[src/rtl/axis_img_packer_if.sv]
// Pixel-stream input and packed-image output bundle of axis_img_packer.
// slave = packer side, master = upstream DMA / downstream classifier side.
interface axis_img_packer_if #(
  parameter int PIX_W = 8,
  parameter int N_PIX = 121
);
  localparam int IMG_W = PIX_W * N_PIX;

  logic [PIX_W-1:0] s_axis_tdata;
  logic             s_axis_tvalid;
  logic             s_axis_tready;
  logic             s_axis_tlast;
  logic [IMG_W-1:0] img_out;
  logic             valid_out;
  logic             ready_in;

  modport slave (
    input  s_axis_tdata, s_axis_tvalid, s_axis_tlast, ready_in,
    output s_axis_tready, img_out, valid_out
  );

  modport master (
    output s_axis_tdata, s_axis_tvalid, s_axis_tlast, ready_in,
    input  s_axis_tready, img_out, valid_out
  );
endinterface

[src/rtl/axis_img_packer.sv]
// Packs N_PIX-beat AXI-Stream pixel frames into one image word; drops malformed frames.
// Optional PACKER_PINGPONG_EN: separate output register so the next frame fills while one is pending.
module axis_img_packer #(
  parameter int PIX_W = 8,
  parameter int N_PIX = 121,
  parameter int CNT_W = 16
) (
  input  logic             clk,
  input  logic             rst,
  axis_img_packer_if.slave bus,
  output logic             frame_err,
  output logic [CNT_W-1:0] frame_cnt
);
  localparam int IMG_W = PIX_W * N_PIX;
  localparam int IDX_W = $clog2(N_PIX);
  localparam logic [IDX_W-1:0] LAST_IDX = IDX_W'(N_PIX - 1);

`ifdef PACKER_PINGPONG_EN
  // HOLD: shift register holds a complete frame waiting for the output register to free up
  typedef enum logic [1:0] {FILL, DRAIN, HOLD} state_t;
`else
  typedef enum logic [1:0] {FILL, DRAIN, FULL} state_t;
`endif

  state_t           state, nxt;
  logic [IDX_W-1:0] cnt, cnt_nxt;
  logic [IMG_W-1:0] shift_reg, packed_nxt;
  logic             beat, out_hs, last_idx, err_nxt;

  assign beat       = bus.s_axis_tvalid && bus.s_axis_tready;
  assign out_hs     = bus.valid_out && bus.ready_in;
  assign last_idx   = (cnt == LAST_IDX);
  assign packed_nxt = {shift_reg[IMG_W-PIX_W-1:0], bus.s_axis_tdata};

`ifdef PACKER_PINGPONG_EN
  logic             out_full, load_out;
  logic [IMG_W-1:0] img_q, load_src;

  always_comb begin
    nxt      = state;
    cnt_nxt  = cnt;
    err_nxt  = 1'b0;
    load_out = 1'b0;
    load_src = packed_nxt;
    case (state)
      FILL: if (beat) begin
        if (last_idx) begin
          cnt_nxt = '0;
          if (bus.s_axis_tlast) begin
            if (!out_full || out_hs) load_out = 1'b1;
            else                     nxt      = HOLD;
          end else begin
            err_nxt = 1'b1;
            nxt     = DRAIN;
          end
        end else if (bus.s_axis_tlast) begin
          err_nxt = 1'b1;
          cnt_nxt = '0;
        end else begin
          cnt_nxt = cnt + 1'b1;
        end
      end
      DRAIN: if (beat && bus.s_axis_tlast) nxt = FILL;
      HOLD: if (out_hs) begin
        nxt      = FILL;
        load_out = 1'b1;
        load_src = shift_reg;
      end
      default: nxt = FILL;
    endcase
  end

  always_ff @(posedge clk) begin
    if (!rst) begin
      state     <= FILL;
      cnt       <= '0;
      shift_reg <= '0;
      img_q     <= '0;
      out_full  <= 1'b0;
      frame_err <= 1'b0;
      frame_cnt <= '0;
    end else begin
      state     <= nxt;
      cnt       <= cnt_nxt;
      frame_err <= err_nxt;
      if (beat && state == FILL) shift_reg <= packed_nxt;
      // a reload in the handshake cycle keeps the output full with the next frame
      if (load_out) begin
        img_q    <= load_src;
        out_full <= 1'b1;
      end else if (out_hs) begin
        out_full <= 1'b0;
      end
      if (out_hs) frame_cnt <= frame_cnt + 1'b1;
    end
  end

  assign bus.s_axis_tready = (state != HOLD);
  assign bus.valid_out     = out_full;
  assign bus.img_out       = img_q;
`else
  always_comb begin
    nxt     = state;
    cnt_nxt = cnt;
    err_nxt = 1'b0;
    case (state)
      FILL: if (beat) begin
        if (last_idx) begin
          cnt_nxt = '0;
          if (bus.s_axis_tlast) nxt = FULL;
          else begin
            err_nxt = 1'b1;
            nxt     = DRAIN;
          end
        end else if (bus.s_axis_tlast) begin
          err_nxt = 1'b1;
          cnt_nxt = '0;
        end else begin
          cnt_nxt = cnt + 1'b1;
        end
      end
      DRAIN: if (beat && bus.s_axis_tlast) nxt = FILL;
      FULL:  if (out_hs) nxt = FILL;
      default: nxt = FILL;
    endcase
  end

  always_ff @(posedge clk) begin
    if (!rst) begin
      state     <= FILL;
      cnt       <= '0;
      shift_reg <= '0;
      frame_err <= 1'b0;
      frame_cnt <= '0;
    end else begin
      state     <= nxt;
      cnt       <= cnt_nxt;
      frame_err <= err_nxt;
      if (beat && state == FILL) shift_reg <= packed_nxt;
      if (out_hs) frame_cnt <= frame_cnt + 1'b1;
    end
  end

  // shift register doubles as the output; it cannot move in FULL since tready is low
  assign bus.s_axis_tready = (state != FULL);
  assign bus.valid_out     = (state == FULL);
  assign bus.img_out       = shift_reg;
`endif
endmodule

[src/flat_wrapper.sv]
// flat-port wrapper written by rule: the top's interface ports become plain ports
module axis_img_packer_flat 
#(
  parameter int PIX_W = 8,
  parameter int N_PIX = 121,
  parameter int CNT_W = 16
)
  (clk, rst, frame_err, frame_cnt, bus_s_axis_tdata, bus_s_axis_tvalid, bus_s_axis_tlast, bus_ready_in, bus_s_axis_tready, bus_img_out, bus_valid_out);
  axis_img_packer_if #(.PIX_W(PIX_W), .N_PIX(N_PIX)) bus_i ();
  input  logic clk;
  input  logic rst;
  output logic frame_err;
  output logic [CNT_W-1:0] frame_cnt;
  input wire logic [$bits(bus_i.s_axis_tdata)-1:0] bus_s_axis_tdata;
  input wire logic [$bits(bus_i.s_axis_tvalid)-1:0] bus_s_axis_tvalid;
  input wire logic [$bits(bus_i.s_axis_tlast)-1:0] bus_s_axis_tlast;
  input wire logic [$bits(bus_i.ready_in)-1:0] bus_ready_in;
  output wire logic [$bits(bus_i.s_axis_tready)-1:0] bus_s_axis_tready;
  output wire logic [$bits(bus_i.img_out)-1:0] bus_img_out;
  output wire logic [$bits(bus_i.valid_out)-1:0] bus_valid_out;
  assign bus_i.s_axis_tdata = bus_s_axis_tdata;
  assign bus_i.s_axis_tvalid = bus_s_axis_tvalid;
  assign bus_i.s_axis_tlast = bus_s_axis_tlast;
  assign bus_i.ready_in = bus_ready_in;
  assign bus_s_axis_tready = bus_i.s_axis_tready;
  assign bus_img_out = bus_i.img_out;
  assign bus_valid_out = bus_i.valid_out;
  axis_img_packer #(.PIX_W(PIX_W), .N_PIX(N_PIX), .CNT_W(CNT_W)) u_core (.clk(clk), .rst(rst), .bus(bus_i), .frame_err(frame_err), .frame_cnt(frame_cnt));
endmodule
[config.mk]
export PLATFORM = asap7
export DESIGN_NAME = axis_img_packer_flat
export DESIGN_NICKNAME = d
export VERILOG_FILES = /design/src/rtl/axis_img_packer_if.sv /design/src/rtl/axis_img_packer.sv /design/src/flat_wrapper.sv
export SDC_FILE = /design/constraint.sdc
export NUM_CORES = 2
export LEC_CHECK = 0
export ABC_AREA = 1
export BUFFER_PORTS_ARGS = -buffer_cell BUFx2_ASAP7_75t_R
export CAP_MARGIN = 15
export CORE_ASPECT_RATIO = 1.1
export CORE_UTILIZATION = 45
export CORNER = TC
export DETAILED_ROUTE_END_ITERATION = 10
export PLACE_DENSITY = 0.73
export SYNTH_ARGS = -nofsm -noshare
export SYNTH_HDL_FRONTEND = slang
export SYNTH_SLANG_ARGS = --single-unit
[constraint.sdc]
# times in ps, capacitances in fF
create_clock -name clk -period 580 [get_ports clk]
set_input_delay 174 -clock clk [delete_from_list [all_inputs] [get_ports clk]]
set_output_delay 174 -clock clk [all_outputs]
set_load 10 [all_outputs]
==> results.txt <==
Register area share after synthesis = 50.3%
M2 Use GR = 27.1%
Via density = 7.48
Die width = 36.1 um
Maximum VDD drop = 3.12 mV
CTS Hold Bufs = 0
WL/cell = 2.74 um
Reg-to-reg setup timing slack = 169 ps
GRT M3 Usage = 22.5%
Hold_sp = u_core.frame_cnt[1]
Power per Cell Area = 7320 nW/um^2
Clock skew = 12.8 ps
IO Port Bufs = 999
Initial DRC count = 1319
Crit end category = primary output
Status = complete, no violations
Routability cong. = 0.629
P&R area growth vs syn = 13.9%
Die area = 1430 um^2
Post-route DRC = 0
Seq cells post-synth = 994
Final net count = 5178
Final Hold Vio Count = 0
Die Span Y = 39.5 um
R2r startpoint = u_core.state[1]
ANT nets after route = 0
Min-Delay Endpoint = u_core.frame_cnt[1]
First-pass GRT wire length = 21700 um
Gr busiest metal = M2
Critical path startpoint = u_core.state[0]
Most used cell, CP = INVx1
Startpoint types = flop
Crit path kind = reg2out
Cell Rows = 138
Max-cap violations = 0
Final Cycle Share = 84.1%
Number of global-route vias before repair = 35136
Slowest cell on the critical path = DFFHQNx1
Cell count of the worst hold path = 1
CTS Buf Count = 51
Ys Warns = 1
Bufs and invs on worst path = 3
CTS tree = built
GR Layer Usage M4 = 6.99%
Ratio of cells with drive above 1 in the final layout = 59.6%
LEAKAGE = 625 nW
Core area = 1270 um^2
DR vias = 41522
Worst Hold Class = reg2reg
CP arrival = 314 ps
Clock Latency Late Sink = 108 ps
Setup WS pre-CTS = 109 ps
Post-CTS Resized = 0
Slew HR = 17.9%
RR Endpoint = u_core.bus.img_out[260]
Gr usage total = 12.1%
Avg Cell Area, Syn = 0.132 um^2
Setup TNS = 0 ps
Initial DRT Pass Iterations = 4
Pins over their slew limit = 0
Ant diodes = 0
Final HPWL DP = 11300 um
Total gr overflow = 0
Mapped Cells = 4382
CTS Buffer Depth = 3
Post-synthesis cell area = 577 um^2
Actual slew at the worst max-slew pin = 263 ps
CP max FO = 5
Syn Nets = 4395
Initial Utilization = 45.4%
Most common cell after layout, fill and taps aside = OA21x2
Fin crit period = 488 ps
Distinct cells, synth = 28
Worst Path Required = 406 ps
Clk root buf = BUFx8
Reg clk slew, reported paths = 22 ps
Max Fclk = 2050 MHz
R2R depth = 5
CP cell instances = INVx1 > NOR2x1 > INVx1 > BUFx2
RSZ-0062 raised after global routing = false
Worst setup margin = 92.4 ps
Pin count of the biggest net entering global routing = 130
Critical path's top delay family = buffers and inverters
WL final = 15200 um
CTS sink cnt = 994
Largest stage delay, worst path = 83 ps
Synth top area share = 50.3%
Io pins = 1000
Max H-tree Level = 2
Post-CTS setup buffers = 0
Commonest cells after routing, fill and taps aside = OA21x2 (1936), BUFx2 (1007), INVx1 (999)
Synth area leader = DFFHQNx1
Final setup viols = 0
Synth top area cells = DFFHQNx1 (50%), OA21x2 (34%), INVx1 (7.6%)
-- worst max path at each step --
stage	end	slack (ps)	depth (start not counted)
floorplan	bus_s_axis_tready	167	3
global placement	u_core.bus.img_out[885]	112	6
detailed placement	u_core.bus.img_out[897]	109	6
CTS	bus_s_axis_tready	90	4
global route	bus_s_axis_tready	78	4
finish	bus_s_axis_tready	92	4
-- worst register-to-register path, stage delays in order, from the launching register on --
cell      delay (ps)
DFFHQNx1          84
NAND3x2           73
BUFx6f            49
BUFx10            44
OA21x2           123
OA21x2            22
-- synthesized netlist by cell type --
library cell	n
OA21x2	1936
INVx1	999
DFFHQNx1	994
BUFx2	210
BUFx6f	84
NOR2x1	31
NAND2x1	24
BUFx3	14
AOI21x1	12
BUFx4f	10
AO21x1	9
BUFx12f	9
OAI21x1	9
AND2x2	8
AND3x1	8
NAND3x1	6
NOR3x1	4
NAND3x2	2
OR2x2	2
OR3x1	2
XOR2x2	2
AND4x1	1
AOI211x1	1
AOI221x1	1
INVx2	1
INVx3	1
NOR2x2	1
XNOR2x2	1
-- logic make-up (layout without fill, tap and decap cells) --
group / Yosys count / after routing / share of synthesized area [%]
AOI/OAI and AO/OA: 1968 / 1968 / 34.9
xor gates and xnor gates: 3 / 3 / 0.0834
buffers and inverters: 1328 / 2149 / 13.2
DFF: 994 / 994 / 50.3
and+or+nand+nor: 89 / 89 / 1.56
-- through the flow --
step / instance area (um^2) / total power (W) / util (%) / instances / hold slack (ps)
floorplan: 577 / 0.00323 / - / 4382 / 60.5
global placement: 635 / 0.00341 / 50.0 / 5458 / 64.3
detailed placement: 635 / 0.00342 / 50.0 / 5458 / 64.7
CTS: 657 / 0.00482 / 51.7 / 5549 / 65.7
global route: 657 / 0.00490 / 51.7 / 5549 / 68.3
finish: 657 / 0.00481 / 51.7 / 5549 / 64.2
-- state kept, by name, summed over array words and instances, names as in the netlist --
register,cells
u_core.state,2
u_core.cnt,7
u_core.frame_cnt,16
u_core.bus.img_out,968
u_core.frame_err,1
-- layer usage --
layer	wire (um)	vias up
M7	0	-
M1	-	15413
M5	684	6
M3	6750	2938
M4	2360	549
M2	5380	22616
M6	0	0
-- area by class of cell --
class | instances | area [um^2]
fillers | 6291 | 613
flip-flops and latches | 994 | 290
clock inverters | 9 | 1.47
multi-input cells | 2060 | 211
clock buffers | 82 | 20.6
inverters | 1001 | 43.9
well taps | 346 | 10.1
repair buffers | 1057 | 80.3
-- where the power goes --
group	switching, W	leakage [nW]	internal [W]
registers	0.0000330	224	0.00216
logic	0.000789	367	0.000369
clock network	0.000713	33.0	0.000747
(Power assumes the default switching activity.)
